===== config.mk =====
export PLATFORM = ihp-sg13g2
export DESIGN_NAME = bp_resolve_unit_flat
export DESIGN_NICKNAME = d
export VERILOG_FILES = /design/src/rtl/bp_resolve_unit_if.sv /design/src/rtl/bp_resolve_unit.sv /design/src/flat_wrapper.sv
export SDC_FILE = /design/constraint.sdc
export NUM_CORES = 1
export LEC_CHECK = 0
export BUFFER_PORTS_ARGS = -buffer_cell sg13g2_buf_2
export CELL_PAD_IN_SITES_DETAIL_PLACEMENT = 1
export CELL_PAD_IN_SITES_GLOBAL_PLACEMENT = 1
export CORE_UTILIZATION = 31
export CTS_CLUSTER_SIZE = 4
export DETAILED_ROUTE_END_ITERATION = 10
export HOLD_SLACK_MARGIN = 0.02
export PLACE_DENSITY_LB_ADDON = 0.1
export SLEW_MARGIN = 20
export SYNTH_ARGS = -nofsm -noshare
export SYNTH_HDL_FRONTEND = slang
export SYNTH_SLANG_ARGS = --single-unit

===== constraint.sdc =====
create_clock -name clk_i -period 1.9 [get_ports clk_i]
set_clock_uncertainty 0.15 [all_clocks]
set_input_delay 0 -clock clk_i [delete_from_list [all_inputs] [get_ports clk_i]]
set_output_delay 0 -clock clk_i [all_outputs]
set_load 0.005 [all_outputs]

===== src/rtl/bp_resolve_unit_if.sv =====
// ============================================================================
// Module      : bp_resolve_unit_if
// Description : Push / resolve / update bundle of the branch-resolve unit.
// Revision    : 1.0 - initial release
// ============================================================================
`default_nettype none

interface bp_resolve_unit_if #(
    parameter int XLEN  = 32,
    parameter int DEPTH = 4,
    parameter int GHR_W = 8
);
    localparam int CNT_W = $clog2(DEPTH) + 1;

    logic             push_valid_i;
    logic             push_ready_o;
    logic [XLEN-1:0]  push_pc_i;
    logic [XLEN-1:0]  push_target_i;
    logic             push_taken_i;
    logic             push_comp_i;
    logic [GHR_W-1:0] push_ghr_i;

    logic             res_valid_i;
    logic             res_taken_i;
    logic [XLEN-1:0]  res_target_i;
    logic             flush_i;

    logic             upd_valid_o;
    logic [XLEN-1:0]  upd_pc_o;
    logic             upd_taken_o;
    logic [GHR_W-1:0] upd_ghr_o;
    logic             mispred_o;
    logic [XLEN-1:0]  redirect_pc_o;
    logic [CNT_W-1:0] count_o;
    logic             res_err_o;

    // Unit side: consumes fetch/execute requests, produces training/redirect.
    modport slave (
        input  push_valid_i, push_pc_i, push_target_i, push_taken_i,
               push_comp_i, push_ghr_i, res_valid_i, res_taken_i,
               res_target_i, flush_i,
        output push_ready_o, upd_valid_o, upd_pc_o, upd_taken_o, upd_ghr_o,
               mispred_o, redirect_pc_o, count_o, res_err_o
    );

    modport master (
        output push_valid_i, push_pc_i, push_target_i, push_taken_i,
               push_comp_i, push_ghr_i, res_valid_i, res_taken_i,
               res_target_i, flush_i,
        input  push_ready_o, upd_valid_o, upd_pc_o, upd_taken_o, upd_ghr_o,
               mispred_o, redirect_pc_o, count_o, res_err_o
    );
endinterface

`default_nettype wire


===== src/rtl/bp_resolve_unit.sv =====
// ============================================================================
// Module      : bp_resolve_unit
// Description : In-order queue of in-flight branch predictions; resolves the
//               oldest, emits predictor training and mispredict redirects.
// Revision    : 1.0 - initial release
// ============================================================================
`default_nettype none

module bp_resolve_unit #(
    parameter int XLEN  = 32,
    parameter int DEPTH = 4,
    parameter int GHR_W = 8
) (
    input  wire logic             clk_i,
    input  wire logic             rst_ni,
    bp_resolve_unit_if.slave      bus
);
    localparam int PTR_W = $clog2(DEPTH);
    localparam int CNT_W = PTR_W + 1;
    localparam logic [CNT_W-1:0] C_FULL = CNT_W'(DEPTH);

    // Entry storage, indexed by the wrapping read/write pointers.
    logic [XLEN-1:0]  r_pc_mem     [DEPTH];
    logic [XLEN-1:0]  r_target_mem [DEPTH];
    logic             r_taken_mem  [DEPTH];
    logic             r_comp_mem   [DEPTH];
    logic [GHR_W-1:0] r_ghr_mem    [DEPTH];

    logic [PTR_W-1:0] r_wr_ptr;
    logic [PTR_W-1:0] r_rd_ptr;
    logic [CNT_W-1:0] r_count;

    logic             r_upd_valid;
    logic [XLEN-1:0]  r_upd_pc;
    logic             r_upd_taken;
    logic [GHR_W-1:0] r_upd_ghr;
    logic             r_mispred;
    logic [XLEN-1:0]  r_redirect_pc;
    logic             r_res_err;

    logic             w_full;
    logic             w_empty;
    logic             w_push_acc;
    logic             w_res_acc;
    logic             w_res_err;
    logic             w_mispred;
    logic             w_store;
    logic [XLEN-1:0]  w_head_pc;
    logic [XLEN-1:0]  w_head_target;
    logic             w_head_taken;
    logic             w_head_comp;
    logic [GHR_W-1:0] w_head_ghr;
    logic [XLEN-1:0]  w_seq_pc;
    logic [XLEN-1:0]  w_redirect;
    logic [GHR_W-1:0] w_ghr_next;

    // Readiness depends on registered occupancy only: a same-cycle pop never
    // frees a slot for a push.
    assign w_full     = (r_count == C_FULL);
    assign w_empty    = (r_count == '0);
    assign w_push_acc = bus.push_valid_i && !w_full && !bus.flush_i;
    assign w_res_acc  = bus.res_valid_i && !w_empty && !bus.flush_i;
    assign w_res_err  = bus.res_valid_i && w_empty && !bus.flush_i;

    assign w_head_pc     = r_pc_mem[r_rd_ptr];
    assign w_head_target = r_target_mem[r_rd_ptr];
    assign w_head_taken  = r_taken_mem[r_rd_ptr];
    assign w_head_comp   = r_comp_mem[r_rd_ptr];
    assign w_head_ghr    = r_ghr_mem[r_rd_ptr];

    assign w_mispred = (bus.res_taken_i != w_head_taken) ||
                       (bus.res_taken_i && w_head_taken &&
                        (bus.res_target_i != w_head_target));

    assign w_seq_pc   = w_head_pc + (w_head_comp ? XLEN'(2) : XLEN'(4));
    assign w_redirect = bus.res_taken_i ? bus.res_target_i : w_seq_pc;
    // History shifts left; the oldest bit falls off, the outcome enters at LSB.
    assign w_ghr_next = (w_head_ghr << 1) | GHR_W'(bus.res_taken_i);

    // A push racing a mispredict belongs to the squashed path.
    assign w_store = w_push_acc && !(w_res_acc && w_mispred);

    always_ff @(posedge clk_i) begin
        if (w_store) begin
            r_pc_mem[r_wr_ptr]     <= bus.push_pc_i;
            r_target_mem[r_wr_ptr] <= bus.push_target_i;
            r_taken_mem[r_wr_ptr]  <= bus.push_taken_i;
            r_comp_mem[r_wr_ptr]   <= bus.push_comp_i;
            r_ghr_mem[r_wr_ptr]    <= bus.push_ghr_i;
        end
    end

    always_ff @(posedge clk_i or negedge rst_ni) begin
        if (!rst_ni) begin
            r_wr_ptr <= '0;
            r_rd_ptr <= '0;
            r_count  <= '0;
        end else if (bus.flush_i || (w_res_acc && w_mispred)) begin
            r_wr_ptr <= '0;
            r_rd_ptr <= '0;
            r_count  <= '0;
        end else begin
            if (w_store) begin
                r_wr_ptr <= r_wr_ptr + PTR_W'(1);
            end
            if (w_res_acc) begin
                r_rd_ptr <= r_rd_ptr + PTR_W'(1);
            end
            case ({w_store, w_res_acc})
                2'b10:   r_count <= r_count + CNT_W'(1);
                2'b01:   r_count <= r_count - CNT_W'(1);
                default: r_count <= r_count;
            endcase
        end
    end

    always_ff @(posedge clk_i or negedge rst_ni) begin
        if (!rst_ni) begin
            r_upd_valid   <= 1'b0;
            r_upd_pc      <= '0;
            r_upd_taken   <= 1'b0;
            r_upd_ghr     <= '0;
            r_mispred     <= 1'b0;
            r_redirect_pc <= '0;
            r_res_err     <= 1'b0;
        end else begin
            r_upd_valid <= w_res_acc;
            r_mispred   <= w_res_acc && w_mispred;
            if (w_res_acc) begin
                r_upd_pc      <= w_head_pc;
                r_upd_taken   <= bus.res_taken_i;
                r_upd_ghr     <= w_ghr_next;
                r_redirect_pc <= w_redirect;
            end
            if (w_res_err) begin
                r_res_err <= 1'b1;
            end
        end
    end

    assign bus.push_ready_o  = !w_full;
    assign bus.upd_valid_o   = r_upd_valid;
    assign bus.upd_pc_o      = r_upd_pc;
    assign bus.upd_taken_o   = r_upd_taken;
    assign bus.upd_ghr_o     = r_upd_ghr;
    assign bus.mispred_o     = r_mispred;
    assign bus.redirect_pc_o = r_redirect_pc;
    assign bus.count_o       = r_count;
    assign bus.res_err_o     = r_res_err;

endmodule

`default_nettype wire


===== src/flat_wrapper.sv =====
// flat-port wrapper written by rule: the top's interface ports become plain ports
module bp_resolve_unit_flat 
#(
    parameter int XLEN  = 32,
    parameter int DEPTH = 4,
    parameter int GHR_W = 8
)
  (clk_i, rst_ni, bus_push_valid_i, bus_push_pc_i, bus_push_target_i, bus_push_taken_i, bus_push_comp_i, bus_push_ghr_i, bus_res_valid_i, bus_res_taken_i, bus_res_target_i, bus_flush_i, bus_push_ready_o, bus_upd_valid_o, bus_upd_pc_o, bus_upd_taken_o, bus_upd_ghr_o, bus_mispred_o, bus_redirect_pc_o, bus_count_o, bus_res_err_o);
  bp_resolve_unit_if #(.XLEN(XLEN), .DEPTH(DEPTH), .GHR_W(GHR_W)) bus_i ();
  input  wire logic clk_i;
  input  wire logic rst_ni;
  input wire logic [$bits(bus_i.push_valid_i)-1:0] bus_push_valid_i;
  input wire logic [$bits(bus_i.push_pc_i)-1:0] bus_push_pc_i;
  input wire logic [$bits(bus_i.push_target_i)-1:0] bus_push_target_i;
  input wire logic [$bits(bus_i.push_taken_i)-1:0] bus_push_taken_i;
  input wire logic [$bits(bus_i.push_comp_i)-1:0] bus_push_comp_i;
  input wire logic [$bits(bus_i.push_ghr_i)-1:0] bus_push_ghr_i;
  input wire logic [$bits(bus_i.res_valid_i)-1:0] bus_res_valid_i;
  input wire logic [$bits(bus_i.res_taken_i)-1:0] bus_res_taken_i;
  input wire logic [$bits(bus_i.res_target_i)-1:0] bus_res_target_i;
  input wire logic [$bits(bus_i.flush_i)-1:0] bus_flush_i;
  output wire logic [$bits(bus_i.push_ready_o)-1:0] bus_push_ready_o;
  output wire logic [$bits(bus_i.upd_valid_o)-1:0] bus_upd_valid_o;
  output wire logic [$bits(bus_i.upd_pc_o)-1:0] bus_upd_pc_o;
  output wire logic [$bits(bus_i.upd_taken_o)-1:0] bus_upd_taken_o;
  output wire logic [$bits(bus_i.upd_ghr_o)-1:0] bus_upd_ghr_o;
  output wire logic [$bits(bus_i.mispred_o)-1:0] bus_mispred_o;
  output wire logic [$bits(bus_i.redirect_pc_o)-1:0] bus_redirect_pc_o;
  output wire logic [$bits(bus_i.count_o)-1:0] bus_count_o;
  output wire logic [$bits(bus_i.res_err_o)-1:0] bus_res_err_o;
  assign bus_i.push_valid_i = bus_push_valid_i;
  assign bus_i.push_pc_i = bus_push_pc_i;
  assign bus_i.push_target_i = bus_push_target_i;
  assign bus_i.push_taken_i = bus_push_taken_i;
  assign bus_i.push_comp_i = bus_push_comp_i;
  assign bus_i.push_ghr_i = bus_push_ghr_i;
  assign bus_i.res_valid_i = bus_res_valid_i;
  assign bus_i.res_taken_i = bus_res_taken_i;
  assign bus_i.res_target_i = bus_res_target_i;
  assign bus_i.flush_i = bus_flush_i;
  assign bus_push_ready_o = bus_i.push_ready_o;
  assign bus_upd_valid_o = bus_i.upd_valid_o;
  assign bus_upd_pc_o = bus_i.upd_pc_o;
  assign bus_upd_taken_o = bus_i.upd_taken_o;
  assign bus_upd_ghr_o = bus_i.upd_ghr_o;
  assign bus_mispred_o = bus_i.mispred_o;
  assign bus_redirect_pc_o = bus_i.redirect_pc_o;
  assign bus_count_o = bus_i.count_o;
  assign bus_res_err_o = bus_i.res_err_o;
  bp_resolve_unit #(.XLEN(XLEN), .DEPTH(DEPTH), .GHR_W(GHR_W)) u_core (.clk_i(clk_i), .rst_ni(rst_ni), .bus(bus_i));
endmodule

==> results of run 1 <==
[through the flow]
stage | worst slack [ps] | power, mW | instance area [sq um]
6_report | -524 | 34.9 | 47600
5_1_grt | -629 | 36.3 | 47600
4_1_cts | -557 | 35.0 | 46900
3_5_place_dp | -658 | 22.7 | 38600
3_3_place_gp | -688 | 22.6 | 38600
2_1_floorplan | -14.9 | 19.6 | 34300
[area by class of cell]
class	count	area [sq um]
inverter	24	132
tie	292	2120
timing repair buffer	710	9480
sequential	374	18300
clock inverter	1	7.26
multi-input combinational	764	12400
fill	6218	53900
clock buffer	118	5160
[cell usage after synthesis (2+ instances only)]
cell | n | area, sq um
buf_16 | 3 | 136
buf_2 | 4 | 36.3
nor3_1 | 6 | 54.4
xnor2_1 | 28 | 406
nor4_1 | 6 | 65.3
dfrbpq_1 | 374 | 18300
nor2_1 | 40 | 290
buf_8 | 6 | 142
nand4_1 | 11 | 120
mux2_1 | 364 | 6600
mux4_1 | 57 | 2170
a21oi_1 | 30 | 272
nand2b_1 | 15 | 136
and3_1 | 10 | 127
nand3_1 | 10 | 90.7
or2_1 | 7 | 63.5
xor2_1 | 33 | 479
inv_1 | 23 | 125
nand2_1 | 52 | 377
and4_1 | 3 | 43.5
o21ai_1 | 56 | 508
nor2b_1 | 4 | 36.3
a22oi_1 | 8 | 86.8
a221oi_1 | 3 | 43.5
a21o_1 | 6 | 76.2
buf_4 | 38 | 552
nand3b_1 | 2 | 25.4
buf_1 | 30 | 218
and2_1 | 10 | 90.7
[logic make-up (layout without fill, tap and decap cells)]
logic type / Yosys count / in the layout / synth area share
muxes: 421 / 421 / 0.276
DFF: 374 / 374 / 0.577
and+or+nand+nor: 179 / 179 / 0.0495
buffers and inverters: 105 / 853 / 0.0383
AOI/OAI and AO/OA: 103 / 103 / 0.0311
xor gates and xnor gates: 61 / 61 / 0.0279
other: 1 / 292 / 0.000228
[power breakdown]
| group | total, mW | switching, mW | internal (mW) |
|---|---|---|---|
| sequential | 16.1 | 1.15 | 15.0 |
| clock | 11.9 | 3.27 | 8.63 |
| combinational | 6.88 | 2.72 | 4.16 |
[metal layers]
layer	routed length (um)	up-vias	track usage
Metal4	211	0	0
Metal3	42300	53	0.158
Metal5	0	-	0
Metal1	-	6663	-
Metal2	38200	5750	0.177
[cells in the final DEF (no fill, tap or decap), drive strengths merged]
cell type / n
a21o: 6
nor2b: 4
mux2: 364
and2: 10
nand3b: 2
nor4: 7
a221oi: 3
mux4: 57
tiehi: 292
dlygate4sd3: 111
a21oi: 30
dfrbpq: 374
or4: 1
nor3: 7
a22oi: 8
and4: 3
xnor2: 28
nor2: 40
nand3: 10
xor2: 33
and3: 10
inv: 25
nand4: 11
nand2: 52
or2: 7
o21ai: 56
nand2b: 15
buf: 717
[what timing repair did]
action,4_1_cts,5_1_grt
pin swaps,25,38
resized for setup,91,67
setup buffers,28,24
endpoints found under the setup margin,329,334
hold endpoints to repair,348,4
[critical path: cells and delay by family, from the launching register on]
| family | cells | cell delay [ps] |
|---|---|---|
| AOI/OAI and AO/OA | 1 | 140 |
| and+or+nand+nor | 4 | 650 |
| DFF | 1 | 250 |
| buffers and inverters | 6 | 710 |
| muxes | 2 | 390 |
[path summary, 6_finish.rpt]
kind / start / endpoint / slack [ps]
worst min-delay path: bus_push_pc_i[17] / u_core.r_pc_mem[3][17] / -250
worst min register to register: u_core.bus.redirect_pc_o[5] / u_core.bus.redirect_pc_o[5] / 140
max in group asynchronous: rst_ni / u_core.bus.upd_pc_o[30] / 860
worst max-delay path: u_core.r_rd_ptr[0] / u_core.r_target_mem[3][14] / -520
worst max register to register: u_core.r_rd_ptr[0] / u_core.r_target_mem[3][14] / -520
min in group asynchronous: rst_ni / u_core.bus.upd_pc_o[1] / 310
[flip-flops by register name, summed over array words and instances, names as in the netlist]
register and flops:
u_core.r_pc_mem 128, u_core.r_wr_ptr 2, u_core.r_ghr_mem 28, u_core.r_taken_mem 4, u_core.r_comp_mem 4, u_core.bus.count_o 3, u_core.r_rd_ptr 2, u_core.bus.upd_valid_o 1
u_core.bus.mispred_o 1, u_core.bus.res_err_o 1, u_core.bus.upd_pc_o 32, u_core.bus.redirect_pc_o 32, u_core.bus.upd_ghr_o 8, u_core.r_target_mem 128
==> results.json, run 1 <==
{
  "slew_violations": 0,
  "cp_cell_sequence": "buf_8 -> buf_1 -> mux4_1 -> and3_1 -> nand4_1 -> nor3_2 -> nand4_1 -> buf_4 -> a21oi_2 -> buf_2 -> buf_2 -> buf_8 -> mux2_1",
  "period_needed_ps": 2420,
  "htreeDepth": 4,
  "grt_max_degree": 17,
  "portBuffers": 190,
  "wl_per_cell_um": 35.4,
  "synth-seq-area-share": 0.577,
  "worstHoldPathType": "input port to flop",
  "die_w_um": 355,
  "synth_cell_types": 34,
  "dp.final_hpwl_um": 62100,
  "antenna_found_initial": 0,
  "finalCritPeriodShare": 1.28,
  "cts_hold_buffers": 111,
  "cts_tree": "done",
  "drive_above_1_share": 0.216,
  "vias": 12466,
  "synth_warnings": 1,
  "clock-sinks": 374,
  "die-area_sq_mm": 0.126,
  "post-route-util": 0.469,
  "ys_seq_elements": 374,
  "dp.cells": 2009,
  "drt_first_iter_violations": 398,
  "maxCapViolations": 0,
  "ios": 192,
  "power.leakage_nw": 3670,
  "nNetsFinal": 2389,
  "p_per_area_mw_per_mm2": 733,
  "antenna_cells": 0,
  "synthFlopType": "dfrbpq_1",
  "well_tap_count": 0,
  "setup_violations": 324,
  "critPathLaunchType": "flop",
  "clockBufferDepth": 3,
  "vdd_ir_drop_max_uv": 17000,
  "finalWorstSetupSlack_ps": -524,
  "ant_nets": 0,
  "cp_max_fo": 8,
  "syn_inst": 1244,
  "cp.arrival_ps": 2500,
  "drv_fanout": 1,
  "cp.required_ps": 1970,
  "syn_to_final_growth_pct": 49.9,
  "finalHoldViolCount": 4,
  "outcome": "finished with violations",
  "wirelength_um": 80700,
  "path_clk_slew_ps": 20,
  "fmax_ghz": 0.413,
  "synth_area_per_cell_sq_um": 25.5,
  "core-area_sq_mm": 0.102,
  "r2r_cells": 13,
  "violations": "negative hold slack, max-fanout violations, negative setup slack",
  "worstMarginPinSlew_ps": 385,
  "cpPeakStageDelay_ps": 250,
  "via_per_inst": 5.46,
  "firstDrtPassIters": 6,
  "synth_area_sq_mm": 0.0318,
  "root_buffer": "buf_16",
  "grt_pass1_wl_um": 116000,
  "min_delay_path_depth": 2,
  "finalSetupTns_ps": -140820,
  "stdcell_count": 2283,
  "initial_core_util": 0.313,
  "slew_headroom": 0.846,
  "core.rowCount": 84,
  "whs_ps": -248,
  "gp_congestion": 0.514,
  "cts_made_buffers": 111,
  "rsz0062_at_grt": "true",
  "grtUsageTotal": 0.0836,
  "die_h_um": 355,
  "drc_errors": 0,
  "setup.worst_path.end_class": "flop",
  "crit_type": "flop to flop",
  "grt_pass1_vias": 14427,
  "grt-ovfl-total": 0,
  "clock_latency_ps": 350,
  "slowest_stage": "dfrbpq_2"
}
Note: power is estimated with default switching activity, not from simulation.
==> inputs of run 2 (changes only) <==
--- a/config.mk
+++ b/config.mk
@@ -5,12 +5,12 @@
 export SDC_FILE = /design/constraint.sdc
 export NUM_CORES = 1
 export LEC_CHECK = 0
-export BUFFER_PORTS_ARGS = -buffer_cell sg13g2_buf_2
 export CELL_PAD_IN_SITES_DETAIL_PLACEMENT = 1
 export CELL_PAD_IN_SITES_GLOBAL_PLACEMENT = 1
 export CORE_UTILIZATION = 31
 export CTS_CLUSTER_SIZE = 4
 export DETAILED_ROUTE_END_ITERATION = 10
+export DONT_BUFFER_PORTS = 1
 export HOLD_SLACK_MARGIN = 0.02
 export PLACE_DENSITY_LB_ADDON = 0.1
 export SLEW_MARGIN = 20
==> results.json, run 2 (synthesis gave the netlist of run 1 again) <==
{
  "maxCapViolations": 0,
  "die_w_um": 355,
  "grtUsageTotal": 0.0834,
  "drt_first_iter_violations": 357,
  "ios": 192,
  "drive_above_1_share": 0.140,
  "worstHoldPathType": "input port to flop",
  "critPathLaunchType": "flop",
  "portBuffers": 0,
  "wl_per_cell_um": 38.8,
  "cp_max_fo": 8,
  "antenna_found_initial": 3,
  "cp.arrival_ps": 2430,
  "die-area_sq_mm": 0.126,
  "grt-ovfl-total": 0,
  "finalCritPeriodShare": 1.24,
  "clock-sinks": 374,
  "gp_congestion": 0.504,
  "grt_pass1_wl_um": 115000,
  "rrSetupSlack_ps": -460,
  "crit_type": "flop to flop",
  "root_buffer": "buf_16",
  "dpl_worst_slack_ps": -517,
  "outcome": "finished with violations",
  "whs_ps": 69.2,
  "via_per_inst": 5.64,
  "vdd_ir_drop_max_uv": 7710,
  "slew_violations": 0,
  "setup.worst_path.end_class": "flop",
  "slew_headroom": 0.831,
  "core-area_sq_mm": 0.102,
  "die_h_um": 355,
  "drc_errors": 0,
  "largestRegisters": "u_core.r_pc_mem x128, u_core.r_target_mem x128",
  "cts_made_buffers": 111,
  "setup_violations": 324,
  "rsz0062_at_grt": "true",
  "period_needed_ps": 2360,
  "finalHoldViolCount": 0,
  "dp.final_hpwl_um": 60500,
  "worstMarginPinSlew_ps": 424,
  "violations": "max-fanout violations, negative setup slack",
  "grt_pass1_vias": 13637,
  "ant_nets": 0,
  "vias": 11657,
  "fmax_ghz": 0.424,
  "final_common_cell": "dfrbpq_1",
  "initial_core_util": 0.313,
  "core.rowCount": 84,
  "finalWorstSetupSlack_ps": -458,
  "clock_latency_ps": 350,
  "nFillCells": 6194,
  "well_tap_count": 0,
  "path_clk_slew_ps": 20,
  "power.leakage_nw": 3790,
  "wirelength_um": 80200,
  "p_per_area_mw_per_mm2": 751,
  "cp.required_ps": 1970,
  "nNetsFinal": 2170,
  "syn_to_final_growth_pct": 43.5,
  "drv_fanout": 3,
  "firstDrtPassIters": 4,
  "htreeDepth": 4,
  "grt_max_degree": 83,
  "clockBufferDepth": 3,
  "layout_common_cells": "dfrbpq_1, mux2_1, tiehi",
  "cts_tree": "done"
}
## run 2: cell count changes in the layout (fill, tap and decap cells not counted), sizes merged
cell,before,now
buf,717,471
dlygate4sd3,111,138
antennanp,0,3
## run 2: final timing paths
| path | start | end | cells past startpoint |
|---|---|---|---|
| min in group asynchronous | rst_ni | u_core.bus.mispred_o | 2 |
| setup / recovery | u_core.r_rd_ptr[1] | u_core.r_target_mem[0][8] | 15 |
| hold / removal | bus_res_target_i[2] | u_core.bus.redirect_pc_o[2] | 3 |
| hold reg to reg | u_core.bus.redirect_pc_o[20] | u_core.bus.redirect_pc_o[20] | 2 |
| setup reg to reg | u_core.r_rd_ptr[1] | u_core.r_target_mem[0][8] | 15 |
| max in group asynchronous | rst_ni | u_core.bus.upd_pc_o[4] | 2 |
## run 2: final cells by class
type | instances | area, sq um | share of cell area
multi-input combinational | 764 | 12400 | 0.272
tie | 292 | 2120 | 0.0465
sequential | 374 | 18300 | 0.402
clock buffer | 118 | 5160 | 0.113
timing repair buffer | 491 | 7430 | 0.163
inverter | 24 | 132 | 0.00290
clock inverter | 1 | 7.26 | 0.000159
antenna | 3 | 16.3 | 0.000358
## run 2: layer usage
layer | wire, um | part of all wire | GRT usage
Metal2 | 36900 | 0.46 | 0.172
Metal4 | 207 | 0.0026 | 0
Metal5 | 50 | 0.00062 | 0
Metal3 | 43100 | 0.54 | 0.161
## run 2: through the flow
step	area (sq um)	total power [mW]	utilization	instances	setup TNS (ps)
detailed placement	36300	22.0	0.358	1775	-146880
CTS	45200	34.5	0.445	2046	-133900
global placement	36300	21.9	0.358	1775	-145170
floorplan	34300	19.6	-	1535	-3870
global route	45600	35.7	0.449	2064	-173730
finish	45600	34.3	0.449	2067	-128570
## run 2: critical path, stage by stage, from the launching register on
cell and delay, ps:
dfrbpq_2 190, buf_2 100, buf_8 90, buf_8 90
buf_8 90, mux4_1 140, xnor2_1 80, nand3_1 120
buf_4 110, nor4_2 160, nand4_1 170, buf_4 140
a21oi_2 160, buf_8 160, buf_2 110, mux2_1 160
## run 2: repair_timing
action | CTS | global route
hold buffers | 129 | 11
hold endpoints to repair | 416 | 116
resized for setup | 131 | 12
endpoints found under the setup margin | 330 | 338
pin swaps | 31 | 9
setup buffers | 26 | 7
## run 2: power by group
group | switching, mW | internal (mW)
clock | 3.24 | 8.63
combinational | 2.47 | 3.70
sequential | 1.23 | 15.0
total | 6.94 | 27.3
